`src/rtl/uart_pkg.sv`:
```
// Shared constants for the 8051-style serial port: mode encodings, default
// oversample rate and the config-handshake state type.
package uart_pkg;

  localparam logic [1:0] MODE_SHIFT  = 2'd0;
  localparam logic [1:0] MODE_UART8  = 2'd1;
  localparam logic [1:0] MODE_UART9F = 2'd2;
  localparam logic [1:0] MODE_UART9V = 2'd3;

  localparam int OS_RATE_DEF = 16;

  typedef enum logic {
    CFG_IDLE = 1'b0,
    CFG_PEND = 1'b1
  } cfg_state_e;

endpackage

```
`src/rtl/uart_tick_prescaler.sv`:
```
// Enable-gated modulo-(i_last+1) counter with a combinational wrap strobe and a
// registered wrap pulse one cycle later; i_clr restarts it from zero.
module uart_tick_prescaler #(
  parameter int W = 4
) (
  input  logic         clk,
  input  logic         rst_n,
  input  logic         i_clr,
  input  logic         i_en,
  input  logic [W-1:0] i_last,
  output logic         o_wrap,
  output logic         o_pulse
);

  logic [W-1:0] r_cnt;
  logic         r_pulse;

  // >= keeps the count inside the modulus even if i_last ever shrinks
  assign o_wrap  = i_en & (r_cnt >= i_last);
  assign o_pulse = r_pulse;

  always_ff @(posedge clk or negedge rst_n) begin
    if (!rst_n) begin
      r_cnt   <= '0;
      r_pulse <= 1'b0;
    end else if (i_clr) begin
      r_cnt   <= '0;
      r_pulse <= 1'b0;
    end else begin
      r_pulse <= o_wrap;
      if (o_wrap)
        r_cnt <= '0;
      else if (i_en)
        r_cnt <= r_cnt + W'(1);
    end
  end

endmodule

```
`src/rtl/uart_mode_clock_ctrl.sv`:
```
// Baud/tick scheduler for the 4-mode serial port: picks the tick source per mode,
// applies SMOD, and defers config changes until both tx and rx are idle.
module uart_mode_clock_ctrl
  import uart_pkg::*;
#(
  parameter int M0_DIV    = 12,
  parameter int M2_OS_DIV = 4,
  parameter int OS_RATE   = OS_RATE_DEF
) (
  input  logic       clk,
  input  logic       rst_n,
  input  logic       i_cfg_wr,
  input  logic [1:0] i_cfg_mode,
  input  logic       i_cfg_smod,
  input  logic       i_t1_ovf,
  input  logic       i_tx_busy,
  input  logic       i_rx_busy,
  output logic       o_cfg_ack,
  output logic [1:0] o_active_mode,
  output logic       o_active_smod,
  output logic       o_cfg_pending,
  output logic       o_tick16,
  output logic       o_tx_bit_tick
);

  localparam int PRE_MAX = (M0_DIV > M2_OS_DIV) ? M0_DIV : M2_OS_DIV;
  localparam int PW      = $clog2(PRE_MAX);
  localparam int OW      = $clog2(OS_RATE);

  cfg_state_e r_state, w_state_nxt;
  logic [1:0] r_pend_mode, r_mode;
  logic       r_pend_smod, r_smod, r_ack;
  logic       w_apply;

  always_comb begin
    w_apply     = ((r_state == CFG_PEND) | i_cfg_wr) & ~i_tx_busy & ~i_rx_busy;
    w_state_nxt = r_state;
    if (w_apply)
      w_state_nxt = CFG_IDLE;
    else if (i_cfg_wr)
      w_state_nxt = CFG_PEND;
  end

  always_ff @(posedge clk or negedge rst_n) begin
    if (!rst_n) begin
      r_state     <= CFG_IDLE;
      r_pend_mode <= MODE_SHIFT;
      r_pend_smod <= 1'b0;
      r_mode      <= MODE_SHIFT;
      r_smod      <= 1'b0;
      r_ack       <= 1'b0;
    end else begin
      r_state <= w_state_nxt;
      r_ack   <= w_apply;
      if (i_cfg_wr) begin
        r_pend_mode <= i_cfg_mode;
        r_pend_smod <= i_cfg_smod;
      end
      // a same-cycle write supersedes whatever was already pending
      if (w_apply) begin
        r_mode <= i_cfg_wr ? i_cfg_mode : r_pend_mode;
        r_smod <= i_cfg_wr ? i_cfg_smod : r_pend_smod;
      end
    end
  end

  logic [PW-1:0] w_pre_last;
  logic          w_pre_en, w_pre_wrap, w_pre_pulse;
  logic          w_os_wrap, w_os_pulse;

  always_comb begin
    w_pre_last = PW'(M0_DIV - 1);
    w_pre_en   = 1'b1;
    case (r_mode)
      MODE_SHIFT:  w_pre_last = PW'(M0_DIV - 1);
      MODE_UART9F: w_pre_last = r_smod ? PW'(M2_OS_DIV / 2 - 1) : PW'(M2_OS_DIV - 1);
      default: begin
        w_pre_en   = i_t1_ovf;
        w_pre_last = r_smod ? PW'(0) : PW'(1);
      end
    endcase
  end

  uart_tick_prescaler #(.W(PW)) u_pre (
    .clk     (clk),
    .rst_n   (rst_n),
    .i_clr   (w_apply),
    .i_en    (w_pre_en),
    .i_last  (w_pre_last),
    .o_wrap  (w_pre_wrap),
    .o_pulse (w_pre_pulse)
  );

  // counts on the prescaler wrap edge so its pulse lines up with tick16
  uart_tick_prescaler #(.W(OW)) u_os (
    .clk     (clk),
    .rst_n   (rst_n),
    .i_clr   (w_apply),
    .i_en    (w_pre_wrap & (r_mode != MODE_SHIFT)),
    .i_last  (OW'(OS_RATE - 1)),
    .o_wrap  (w_os_wrap),
    .o_pulse (w_os_pulse)
  );

  assign o_cfg_ack     = r_ack;
  assign o_active_mode = r_mode;
  assign o_active_smod = r_smod;
  assign o_cfg_pending = (r_state == CFG_PEND);
  assign o_tick16      = w_pre_pulse;
  assign o_tx_bit_tick = (r_mode == MODE_SHIFT) ? w_pre_pulse : w_os_pulse;

endmodule

```
`config.mk`:
```
export PLATFORM = asap7
export DESIGN_NAME = uart_mode_clock_ctrl
export DESIGN_NICKNAME = d
export VERILOG_FILES = /design/src/rtl/uart_pkg.sv /design/src/rtl/uart_tick_prescaler.sv /design/src/rtl/uart_mode_clock_ctrl.sv
export SDC_FILE = /design/constraint.sdc
export NUM_CORES = 1
export LEC_CHECK = 0
export ABC_CLOCK_PERIOD_IN_PS = 230
export BUFFER_PORTS_ARGS = -buffer_cell BUFx2_ASAP7_75t_R
export CAP_MARGIN = 20
export CORE_UTILIZATION = 55
export CORNER = BC
export DETAILED_ROUTE_END_ITERATION = 12
export PLACE_DENSITY = 0.91
export SLEW_MARGIN = 20
export SYNTH_ARGS = -nofsm -noshare
export SYNTH_HDL_FRONTEND = slang
export SYNTH_SLANG_ARGS = --single-unit
```
`constraint.sdc`:
```
# times in ps, capacitances in fF
create_clock -name clk -period 230 [get_ports clk]
set_input_delay 11.5 -clock clk [delete_from_list [all_inputs] [get_ports clk]]
set_output_delay 11.5 -clock clk [all_outputs]
set_load 0.5 [all_outputs]
```
# Word-level counts from Yosys, hierarchy flattened
# Cells that the tools add are included.
# word_totals
out_inout_bits,7
regBits,18
elab_cells,46
inputBits,9
# classes
bitwise_logic,8
n_lt_le_gt_ge,2
n_reduce_logical,6
n_eq_ne,1
addsub,2
muxes,17
# op_table
cell,n
2-to-1 mux 4 bit,6
"adder 4 x 1 -> 4 bit, second input constant",2
2-to-1 mux 1 bit,8
one-hot mux 4 bit (2 select lines),1
nonzero test 3 bit,2
bitwise AND 1 bit,5
greater-or-equal comparator 4 bit,1
"greater-or-equal comparator 4 bit, second input constant",1
2-to-1 mux 2 bit,2
nonzero test 2 bit,2
"equality test 2 bit, second input constant",1
logical NOT 2 bit,1
NOT 1 bit,2
OR reduction 2 bit,1
OR 1 bit,1

# Logic depth before layout (Yosys ltp)
# Gate-level depths: netlist (run 1).
# logic_depth
word_depth,8
depth_mapped,7
ltp_nobuf,6

# Cells and area by module
# Synthesis (run 1) repeated with hierarchy kept, for this count alone.
# hier_totals
hier_cells,122
hier_area_um2,15.965
# by_module_without_submodules
mod,seq_area_each_um2,area_each_um2,n_inst,cells_per_inst
uart_tick_prescaler,1.895,5.147,2,41
uart_mode_clock_ctrl,3.033,5.672,1,40

# Worst setup path after synthesis (run 1)
# Ideal clock, no wire load.
# synth_timing
path_kind,register -> register
from,"reg r_mode[0], in the netlist o_active_mode[0]"
to,reg u_os.r_cnt[3]
synth_period_minus_slack_ps,191.7
setup_time_ps,14.6
arrival_time_ps,177.0
n_path_buf,0
t_required_ps,215.4
path_slack_ps,38.3
path_stages_with_launch,6
cell_sequence,DFFASRHQNx1 > OA221x2 > AND3x2 > OR5x1 > XOR2x2 > AND2x2
# synth_via
elab_chain_len,8
elab_cells_between_ends,13
cone_classes,1 x order compare; 1 x eq/ne; 4 x mux; 3 x bitwise; 4 x reduce/logical
# synth_lines
element,line,rtl
start: declaration,uart_mode_clock_ctrl.sv:31,"logic [1:0] r_pend_mode, r_mode;"
start signal: assignment,uart_mode_clock_ctrl.sv:61,r_mode <= i_cfg_wr ? i_cfg_mode : r_pend_mode;
equality test 2 bit or logical NOT 2 bit (tied branches),uart_mode_clock_ctrl.sv:74,case (r_mode)
one-hot mux 4 bit (2 select lines) or OR reduction 2 bit (tied branches),-,
greater-or-equal comparator 4 bit or 2-to-1 mux 1 bit (tied branches),"uart_tick_prescaler.sv:19, uart_mode_clock_ctrl.sv:74",
bitwise AND 1 bit,uart_tick_prescaler.sv:19,assign o_wrap = i_en & (r_cnt >= i_last);
bitwise AND 1 bit (*),uart_mode_clock_ctrl.sv:99,".i_en (w_pre_wrap & (r_mode != MODE_SHIFT)),"
bitwise AND 1 bit,uart_tick_prescaler.sv:19,
2-to-1 mux 4 bit,uart_tick_prescaler.sv:31,if (o_wrap)
2-to-1 mux 4 bit,uart_tick_prescaler.sv:26,end else if (i_clr) begin
end signal: assignment,uart_tick_prescaler.sv:34,r_cnt <= r_cnt + W'(1);
end: declaration,uart_tick_prescaler.sv:15,logic [W-1:0] r_cnt;
# Every way passes the cells marked *; elsewhere a longest branch is shown, timed or not.
# A chain may end at the register's enable or synchronous reset.

# Worst setup path after layout (run 1)
# Same ends and word-level chain as after synthesis.

==> results of run 1 <==
[placed cells by master, fill, tap and decap left out]
cell,n
BUFx2,25
DFFASRHQNx1,18
TIEHIx1,18
OA21x2,8
INVx1,7
NOR2x1,6
AO21x1,6
OR2x2,6
NAND2x1,5
AND2x2,4
AND3x1,4
INVx2,2
OR5x1,2
XOR2x2,2
OR3x1,2
AO21x2,1
INVx4,1
OA221x2,1
AO22x1,1
AND3x2,1
OR4x1,1
AO221x1,1
AO32x1,1
OR4x2,1
OAI21x1,1
BUFx8,1
[routing by layer]
metal	vias to the layer above	track usage [%]	share of wire, %
M1	349	-	-
M2	491	10.8	34
M3	46	13.4	52
M4	8	3.09	10
M5	0	1.84	2.8
M6	0	0	0
M7	-	0	0
[sequential cells by signal (all words and copies together), names as in the netlist]
signal / flops
o_cfg_pending: 1
o_active_mode: 2
u_os.o_pulse: 1
u_os.r_cnt: 4
u_pre.o_pulse: 1
o_cfg_ack: 1
o_active_smod: 1
r_pend_smod: 1
u_pre.r_cnt: 4
r_pend_mode: 2
[layout make-up]
type                       count  area (um^2)  area share, %
timing repair buffer          22         1.60           9.70
multi-input combinational     54         5.42           32.8
sequential                    18         6.82           41.3
clock buffer                   4        0.394           2.38
tap                           34        0.991           6.00
tie                           18        0.787           4.76
inverter                      10        0.510           3.09
[repair_timing]
action                    4_1_cts  5_1_grt
hold endpoints to repair       21        1
setup buffers                   0        0
hold buffers                    6        1
[final timing paths]
| check | from | to | cells past startpoint |
|---|---|---|---|
| worst max-delay path | o_active_mode[0] | u_os.r_cnt[3] | 5 |
| worst min-delay path | i_cfg_wr | r_pend_smod | 2 |
| worst max register to register | o_active_mode[0] | u_os.r_cnt[3] | 5 |
| worst min register to register | u_os.r_cnt[2] | u_os.r_cnt[2] | 2 |
| max in group asynchronous | rst_n | o_active_smod | 3 |
| min in group asynchronous | rst_n | u_pre.r_cnt[0] | 3 |
[synth_stat cells]
cell and count:
INVx1 7, AO21x2 1, NOR2x1 6, NAND2x1 5, AND2x2 4, OR5x1 2
AO221x1 1, OR2x2 6, AND3x2 1, OR3x1 2, AO22x1 1, TIEHIx1 1
OA21x2 8, OR4x1 1, BUFx2 1, OR4x2 1, INVx2 2, AO21x1 6
OA221x2 1, BUFx6f 1, AND3x1 4, XOR2x2 2, DFFASRHQNx1 18, INVx4 1
AO32x1 1, OAI21x1 1
[kinds of logic after synthesis]
family	Yosys count
XOR/XNOR	2
other	1
AO/OA/AOI/OAI	20
AND/OR/NAND/NOR	32
flip-flops	18
buffers and inverters	12
[per-stage QoR]
step	setup WS, ps	area (um^2)	hold WS (ps)
3_3_place_gp	35.8	15.6	19.3
5_1_grt	24.2	16.5	0.0128
2_1_floorplan	38.3	13.8	-5.40
6_report	25.9	16.5	0.794
4_1_cts	27.8	16.5	0.620
3_5_place_dp	31.0	15.6	19.3
[worst reg2reg max path, delay by kind of cell, from the launching register on]
kind                      cells  stage delay (ps)
and+or+nand+nor               3               69
DFF                           1               59
AOI/OAI and AO/OA             1               37
xor gates and xnor gates      1               27
[power breakdown]
group          internal (mW)  switching [mW]  total (mW)  leakage [nW]
clock                 0.0372          0.0365      0.0738         0.283
sequential             0.138          0.0364       0.175          2.02
combinational         0.0938          0.0672       0.161          5.14
total                  0.269           0.140       0.409          7.44
==> results.md, run 1 <==
* Outcome: completed
* Number of diodes at 0
* Yosys reg bits at 18
* RePlAce Congestion at 0.520
* Largest net degree at the start of global routing at 19
* Final Setup Violations at 0
* Worst-case clock skew at 2.67 ps
* Ys Warns at 1
* Top post-synthesis cells by area: DFFASRHQNx1, OA21x2, AO21x1, NOR2x1, OR2x2
* Arrival time at the worst endpoint at 225 ps
* Die Y at 6.87 um
* P per Cell Area at 24800 nW/um^2
* CTS Root Cell: BUFx2
* Wl on M2 at 75 um
* Hold Vio Cnt, Final at 0
* Pre-antenna DRT Iters at 2
* Worst vdd ir at 9.69 mV
* Clock Latency Late Sink at 33 ps
* Total gr overflow at 0
* Worst-path clk slew at 23 ps
* Share of cells above drive strength 1 at 42.1%
* H-tree Lvls at 1
* Core Area at 22.1 um^2
* Worst-Margin Slew at 55.3 ps
* DRT antenna net count at 0
* Max Buffers Root-to-Sink at 2
* Reg2reg setup slack at 26 ps
* Full die area at 47.1 um^2
* Synthesized area per cell at 0.153 um^2
* Core Util, Final at 75.0%
* Critical Path Max Stage Delay at 59 ps
* Max FO, Critical Path at 6
* Port Buffers at 15
* Simple-Gate Fraction of Synth Area at 22.4%
* WS Path Type: register to register
* Xor and xnor area share after synthesis at 2.46%
* Compound-cell area share of the yosys netlist at 16.8%
* RSZ-0062 raised after global routing: no
* Startpoint class of the critical path: register
* Synthesized cell area at 13.0 um^2
* Worst min-delay path category: input port to register
* Final Net Count at 136
* Distinct cells, synth at 26
* Routed wl M3 at 113 um
* Drt via density at 5.59
* Fill cells at 101
* Placed Cells incl. Taps at 149
* Cts bufs inserted at 3
* Lkg Pwr at 7.44 nW
* Final slew viol count at 0
* Number of global-route vias before repair at 922
* Io pins at 16
* Die width at 6.87 um
* Tcrit/Tclk final at 88.7%
* Sum of net half-perimeters after detailed placement at 166 um
* Max Clock Freq at 4900 MHz
* Slowest cell on crit path: DFFASRHQNx1
* Adder-Cell Fraction of Synth Area at 0%
* Non-Filler Instances at 160
* Total clock sinks at 18
* Starting Density at 59.0%
* Drt total wl at 218 um
* Cells after synthesis at 85
* CTS resizes at 0
* Syn-to-layout area delta at 27.0%
* Starting DRC count in detailed routing at 5
* FP Rows at 17
* CP endpoint kind: register
* Setup TNS at 0 ps
* Main combinational cell family by area after synthesis: simple AND/OR/NAND/NOR gates
* Largest area contributor in the netlist: DFFASRHQNx1
* Sequential fraction of the synthesis area at 52.4%
* Wire length per cell at 1.36 um
* Worst path required time at 251 ps
* CP top delay family: simple AND/OR/NAND/NOR gates
* Total vias in the final route at 894
* Crit path cell chain: OA221x2, AND3x2, OR5x1, XOR2x2, AND2x2
* Maximum capacitance violations at 0
* Top-area cell type share of the netlist area at 52.4%
* Critical path buffers and inverters at 0
* Wire length on M4 at 22 um
* Total GRT Usage at 6.01%
* Total power at 409 uW
* CTS tree: built
* First-pass GRT wire length at 377 um
* Min cycle time layout at 204 ps
* DRC violations left at 0
* Max-slew headroom at 82.7%
Note: power is estimated with default switching activity, not from simulation.
==> run 2, diff against run 1 <==
--- a/config.mk
+++ b/config.mk
@@ -11,7 +11,7 @@
 export CORE_UTILIZATION = 55
 export CORNER = BC
 export DETAILED_ROUTE_END_ITERATION = 12
-export PLACE_DENSITY = 0.91
+export PLACE_DENSITY = 0.86
 export SLEW_MARGIN = 20
 export SYNTH_ARGS = -nofsm -noshare
 export SYNTH_HDL_FRONTEND = slang
==> run 2 against run 1 <==
Effect of this change:
- global-route usage fell by 0.17 points
- fmax grew 0.73%
- clock power decreased by 0.9%
- register-to-register slack about the same
- total power down 0.39%
- first-iteration DRC count fell by 20%
- cell count down 0.63%
- sequential cell count stayed put
- largest cell class unchanged
- largest power group unchanged
==> results.md, run 2 (synthesis results as in run 1) <==
* RePlAce Congestion at 0.506 (-2.5%)
* Slowest cell on crit path: DFFASRHQNx1
* Share of cells above drive strength 1 at 41.6% (-0.46 points)
* CP endpoint kind: register
* Max-slew headroom at 82.6% (-0.12 points)
* Startpoint class of the critical path: register
* Critical Path Max Stage Delay at 58 ps (about the same)
* Worst path required time at 250 ps (about the same)
* DRC violations left at 0 (unchanged)
* Syn-to-layout area delta at 26.4%
* Drt via density at 5.69 (+1.8%)
* Worst R2R Path Depth at 5 (unchanged)
* Starting Density at 59.0% (unchanged)
* Die width at 6.87 um (unchanged)
* Pre-antenna DRT Iters at 2 (unchanged)
* Total GRT Usage at 5.84% (-0.17 points)
* Wire length per cell at 1.38 um (+1.6%)
* Setup TNS at 0 ps (unchanged)
* Sum of net half-perimeters after detailed placement at 164 um (-1.3%)
* Non-Filler Instances at 159 (-0.63%)
* Worst setup path end: u_os.r_cnt[3]
* Worst r2r dst: u_os.r_cnt[3]
* Total clock sinks at 18 (unchanged)
* Number of diodes at 0 (unchanged)
* Reg2reg setup slack at 27 ps (about the same)
* Die Y at 6.87 um (unchanged)
* Full die area at 47.1 um^2 (unchanged)
* CTS Root Cell: BUFx2
* Final Setup Violations at 0 (unchanged)
* Routed wl M3 at 115 um (+1.8%)
* Largest net degree at the start of global routing at 19 (unchanged)
* Final Net Count at 135 (-0.74%)
* Drt total wl at 220 um (+0.92%)
* Port Buffers at 15 (unchanged)
* Starting DRC count in detailed routing at 4 (-1)
* First-pass GRT wire length at 363 um (-3.7%)
* Outcome: completed
* Core Area at 22.1 um^2 (unchanged)
* Worst-Margin Slew at 55.7 ps (+0.399 ps)
* Footprint of the multi-input gates at 5.42 um^2 (unchanged)
* Wl on M2 at 79 um (+5.3%)
* CTS tree: built
* Most frequent cells in the layout: BUFx2, DFFASRHQNx1, TIEHIx1
* Arrival time at the worst endpoint at 223 ps (-2 ps)
* DRT antenna net count at 0 (unchanged)
* Crit path cell chain: OA221x2, AND3x2, OR5x1, XOR2x2, AND2x2
* Worst-path clk slew at 23 ps (about the same)
* FP Rows at 17 (unchanged)
* Maximum capacitance violations at 0 (unchanged)
* Setup crit start: o_active_mode[0]
* Final slew viol count at 0 (unchanged)
* Lkg Pwr at 7.39 nW (-0.58%)
* Reg area at 6.82 um^2 (unchanged)
* Worst vdd ir at 8.52 mV (-12%)
* Tcrit/Tclk final at 88.1% (-0.64 points)
* Placed Cells incl. Taps at 149 (unchanged)
* Worst r2r src: o_active_mode[0]
* WS Path Type: register to register
* Max Clock Freq at 4940 MHz (+0.73%)
* Hold Vio Cnt, Final at 0 (unchanged)
* Worst min-delay path category: input port to register
* CTS resizes at 0 (unchanged)
* Cts bufs inserted at 3 (unchanged)
* Max Buffers Root-to-Sink at 2 (unchanged)
* Clock Latency Late Sink at 33 ps (about the same)
* Commonest non-fill, non-tap cell in the layout: BUFx2
* RSZ-0062 raised after global routing: no
* Min cycle time layout at 203 ps (-1.48 ps)
* Total gr overflow at 0 (unchanged)
* P per Cell Area at 24800 nW/um^2 (about the same)
* Total vias in the final route at 904 (+1.1%)
* Biggest regs: u_os.r_cnt: 4 flops, u_pre.r_cnt: 4 flops
* Io pins at 16 (unchanged)
* Max FO, Critical Path at 6 (unchanged)
* H-tree Lvls at 1 (unchanged)
* Worst-case clock skew at 2.79 ps (+0.122 ps)
* Fill cells at 122 (+21%)
* Number of global-route vias before repair at 886 (-3.9%)
* Wire length on M4 at 18 um (-18%)
[run 2: cell count changes in the layout (fill, tap and decap cells not counted)]
cell | previous run | this run
BUFx2 | 25 | 24
[run 2: cell type report]
| type | count | area share (%) |
|---|---|---|
| timing repair buffer | 21 | 9.30 |
| sequential | 18 | 41.5 |
| inverter | 10 | 3.10 |
| clock buffer | 4 | 2.39 |
| multi-input combinational | 54 | 32.9 |
| tie | 18 | 4.78 |
| tap | 34 | 6.02 |
[run 2: repair_timing]
item                      4_1_cts  5_1_grt
hold endpoints to repair       21        0
hold buffers                    6        0
setup buffers                   0        0
[run 2: worst min path at each step]
stage                   from                to  slack (ps)  depth (start not counted)
floorplan              rst_n  o_active_mode[0]          -5                          0
global placement       rst_n    u_pre.r_cnt[3]          19                          1
detailed placement     rst_n    u_pre.r_cnt[3]          19                          1
CTS                 i_cfg_wr       r_pend_smod         0.3                          2
global route        i_cfg_wr    r_pend_mode[1]         0.2                          2
finish              i_cfg_wr       r_pend_smod         0.8                          2
[run 2: metal layers]
| layer | GRT usage (%) | up-vias | share of wire [%] |
|---|---|---|---|
| M1 | - | 347 | - |
| M2 | 11.1 | 493 | 36 |
| M3 | 13.4 | 54 | 52 |
| M4 | 1.89 | 10 | 8.2 |
| M5 | 1.84 | 0 | 3.2 |
| M6 | 0 | 0 | 0 |
| M7 | 0 | - | 0 |
[run 2: through the flow]
| step | worst slack (ps) | instance area, um^2 | utilization [%] | power (mW) | hold WS (ps) |
|---|---|---|---|---|---|
| 3_3_place_gp | 35.7 | 15.6 | 70.9 | 0.331 | 19.1 |
| 5_1_grt | 24.4 | 16.5 | 74.6 | 0.421 | 0.248 |
| 3_5_place_dp | 32.6 | 15.6 | 70.9 | 0.335 | 19.2 |
| 6_report | 27.4 | 16.5 | 74.6 | 0.408 | 0.832 |
| 4_1_cts | 28.5 | 16.5 | 74.6 | 0.409 | 0.313 |
| 2_1_floorplan | 38.3 | 13.8 | - | 0.307 | -5.40 |
[run 2: worst max-delay path, delay by kind of cell (launching register included)]
family | cells | cell delay, ps
XOR/XNOR | 1 | 26
AO/OA/AOI/OAI | 1 | 37
AND/OR/NAND/NOR | 3 | 68
flip-flops | 1 | 58
[run 2: power by group]
part	switching, mW	total [mW]	internal (mW)
Clock	0.0359	0.0731	0.0372
Combinational	0.0670	0.161	0.0936
Sequential	0.0359	0.174	0.138
Total	0.139	0.408	0.269
==> run 3, diff against run 2 <==
--- a/config.mk
+++ b/config.mk
@@ -6,7 +6,7 @@
 export NUM_CORES = 1
 export LEC_CHECK = 0
 export ABC_CLOCK_PERIOD_IN_PS = 230
-export BUFFER_PORTS_ARGS = -buffer_cell BUFx2_ASAP7_75t_R
+export BUFFER_PORTS_ARGS = -buffer_cell BUFx3_ASAP7_75t_R
 export CAP_MARGIN = 20
 export CORE_UTILIZATION = 55
 export CORNER = BC
==> run 3 against run 2 <==
Effect of this change:
- final area up 2.7%
- hold slack better by 0.91 ps
- sequential share of layout area down 1.1 points
- sequential cell count unchanged
- combinational power up 4%
- non-clock buffer count up 3
- total power up 1.9%
- largest power group unchanged
==> results.md, run 3 (synthesis results as in run 1) <==
* Outcome: completed
* P per Cell Area at 24600 nW/um^2 (-0.75%)
* Number of global-route vias before repair at 896 (+1.1%)
* Total power at 416 uW (+1.9%)
* Worst-case clock skew at 2.64 ps (-0.150 ps)
* RSZ-0062 raised after global routing: no
* Placed Cells incl. Taps at 149 (unchanged)
* Arrival time at the worst endpoint at 222 ps (about the same)
* Drt via density at 5.57 (-2.1%)
* DRT antenna net count at 0 (unchanged)
* Most frequent cells in the layout: DFFASRHQNx1, TIEHIx1, BUFx3
* Total GRT Usage at 6.12% (+0.28 points)
* Setup WS post-layout at 28.6 ps (+1.16 ps)
* Non-Filler Instances at 162 (+1.9%)
* Cts bufs inserted at 3 (unchanged)
* Core Util, Final at 76.6% (+2.0 points)
* Worst-Margin Slew at 56.8 ps (+1.07 ps)
* Starting Density at 59.0% (unchanged)
* Worst min-delay path category: input port to register
* Startpoint class of the critical path: register
* Full die area at 47.1 um^2 (unchanged)
* Syn-to-layout area delta at 29.8%
* Wire length per cell at 1.35 um (-2.3%)
* Cell area after layout at 16.9 um^2 (+2.7%)
* Port Buffers at 15 (unchanged)
* Largest net degree at the start of global routing at 19 (unchanged)
* Lkg Pwr at 7.86 nW (+6.3%)
* Sum of net half-perimeters after detailed placement at 159 um (-3.0%)
* Final Net Count at 138 (+2.2%)
* Die width at 6.87 um (unchanged)
* Maximum capacitance violations at 0 (unchanged)
* First-pass GRT wire length at 379 um (+4.4%)
* Worst-path clk slew at 22 ps (about the same)
* Pre-antenna DRT Iters at 2 (unchanged)
* Clock Latency Late Sink at 33 ps (about the same)
* CTS Root Cell: BUFx2
* FP Rows at 17 (unchanged)
* Max Buffers Root-to-Sink at 2 (unchanged)
* Hold Vio Cnt, Final at 0 (unchanged)
* WS Path Type: register to register
* Reg2reg setup slack at 29 ps (about the same)
* Total clock sinks at 18 (unchanged)
* DRC violations left at 0 (unchanged)
* Final slew viol count at 0 (unchanged)
* Worst slack at placement at 32.7 ps (+0.101 ps)
* Number of diodes at 0 (unchanged)
* RePlAce Congestion at 0.509 (+0.59%)
* Drt total wl at 219 um (-0.45%)
* Die Y at 6.87 um (unchanged)
* Dpl cell area at 15.8 um^2 (+1.4%)
* Core Area at 22.1 um^2 (unchanged)
* Setup TNS at 0 ps (unchanged)
* Final Setup Violations at 0 (unchanged)
* WHS at 1.74 ps (+0.907 ps)
* CP endpoint kind: register
* Total gr overflow at 0 (unchanged)
* Biggest regs: u_os.r_cnt: 4 flops, u_pre.r_cnt: 4 flops
* Total vias in the final route at 902 (-0.22%)
* Tcrit/Tclk final at 87.6% (-0.51 points)
* Max FO, Critical Path at 6 (unchanged)
* Worst path required time at 250 ps (about the same)
* H-tree Lvls at 1 (unchanged)
* CTS tree: built
* Io pins at 16 (unchanged)
* Max Clock Freq at 4960 MHz (+0.58%)
* Worst vdd ir at 10.8 mV (+27%)
* Starting DRC count in detailed routing at 11 (+7)
* Post-CTS Setup Bufs at 0 (unchanged)
* Share of cells above drive strength 1 at 43.0% (+1.4 points)
* Fill cells at 109 (-11%)
* Min cycle time layout at 201 ps (-1.16 ps)
* Max-slew headroom at 82.2% (-0.33 points)
-- run 3: cell count changes in the layout (fill, tap and decap cells not counted), sizes merged --
cell  change
BUF       +3
-- run 3: timing repair --
| item | CTS | global route |
|---|---|---|
| hold buffers | 9 | 0 |
| hold endpoints to repair | 22 | 0 |
| gates resized for setup | 0 | 0 |
-- run 3: final cells by class --
cell class	instances	area [um^2]	area share, %
Clock buffer	4	0.394	2.33
Timing Repair Buffer	24	1.97	11.6
Sequential cell	18	6.82	40.4
Inverter	10	0.510	3.02
Tap cell	34	0.991	5.87
Multi-Input combinational cell	54	5.42	32.1
Tie cell	18	0.787	4.66
-- run 3: per-layer routing --
| metal | routed length (um) | track usage [%] | share of wire (%) |
|---|---|---|---|
| M7 | 0 | 0 | 0 |
| M6 | 0 | 0 | 0 |
| M5 | 7 | 2.19 | 3.2 |
| M4 | 15 | 1.97 | 6.8 |
| M3 | 113 | 12.9 | 52 |
| M2 | 82 | 12.7 | 37 |
-- run 3: worst paths after layout --
check                                  from             end  depth (start not counted)
min reg2reg                   u_os.r_cnt[3]    u_os.o_pulse                          2
max reg2reg                o_active_mode[0]   u_os.r_cnt[3]                          5
min                               i_rx_busy   o_cfg_pending                          3
min in group asynchronous             rst_n  u_pre.r_cnt[3]                          3
max in group asynchronous             rst_n     r_pend_smod                          3
max                        o_active_mode[0]   u_os.r_cnt[3]                          5
-- run 3: power by group --
group	switching (mW)	internal, mW
registers	0.0365	0.138
clock network	0.0359	0.0372
logic	0.0685	0.0991
total	0.141	0.275
-- run 3: worst max-delay path, cell delays in order (launching register included) --
cell and delay (ps):
DFFASRHQNx1 58, OA221x2 37, AND3x2 17, OR5x1 37
XOR2x2 26, AND2x2 14
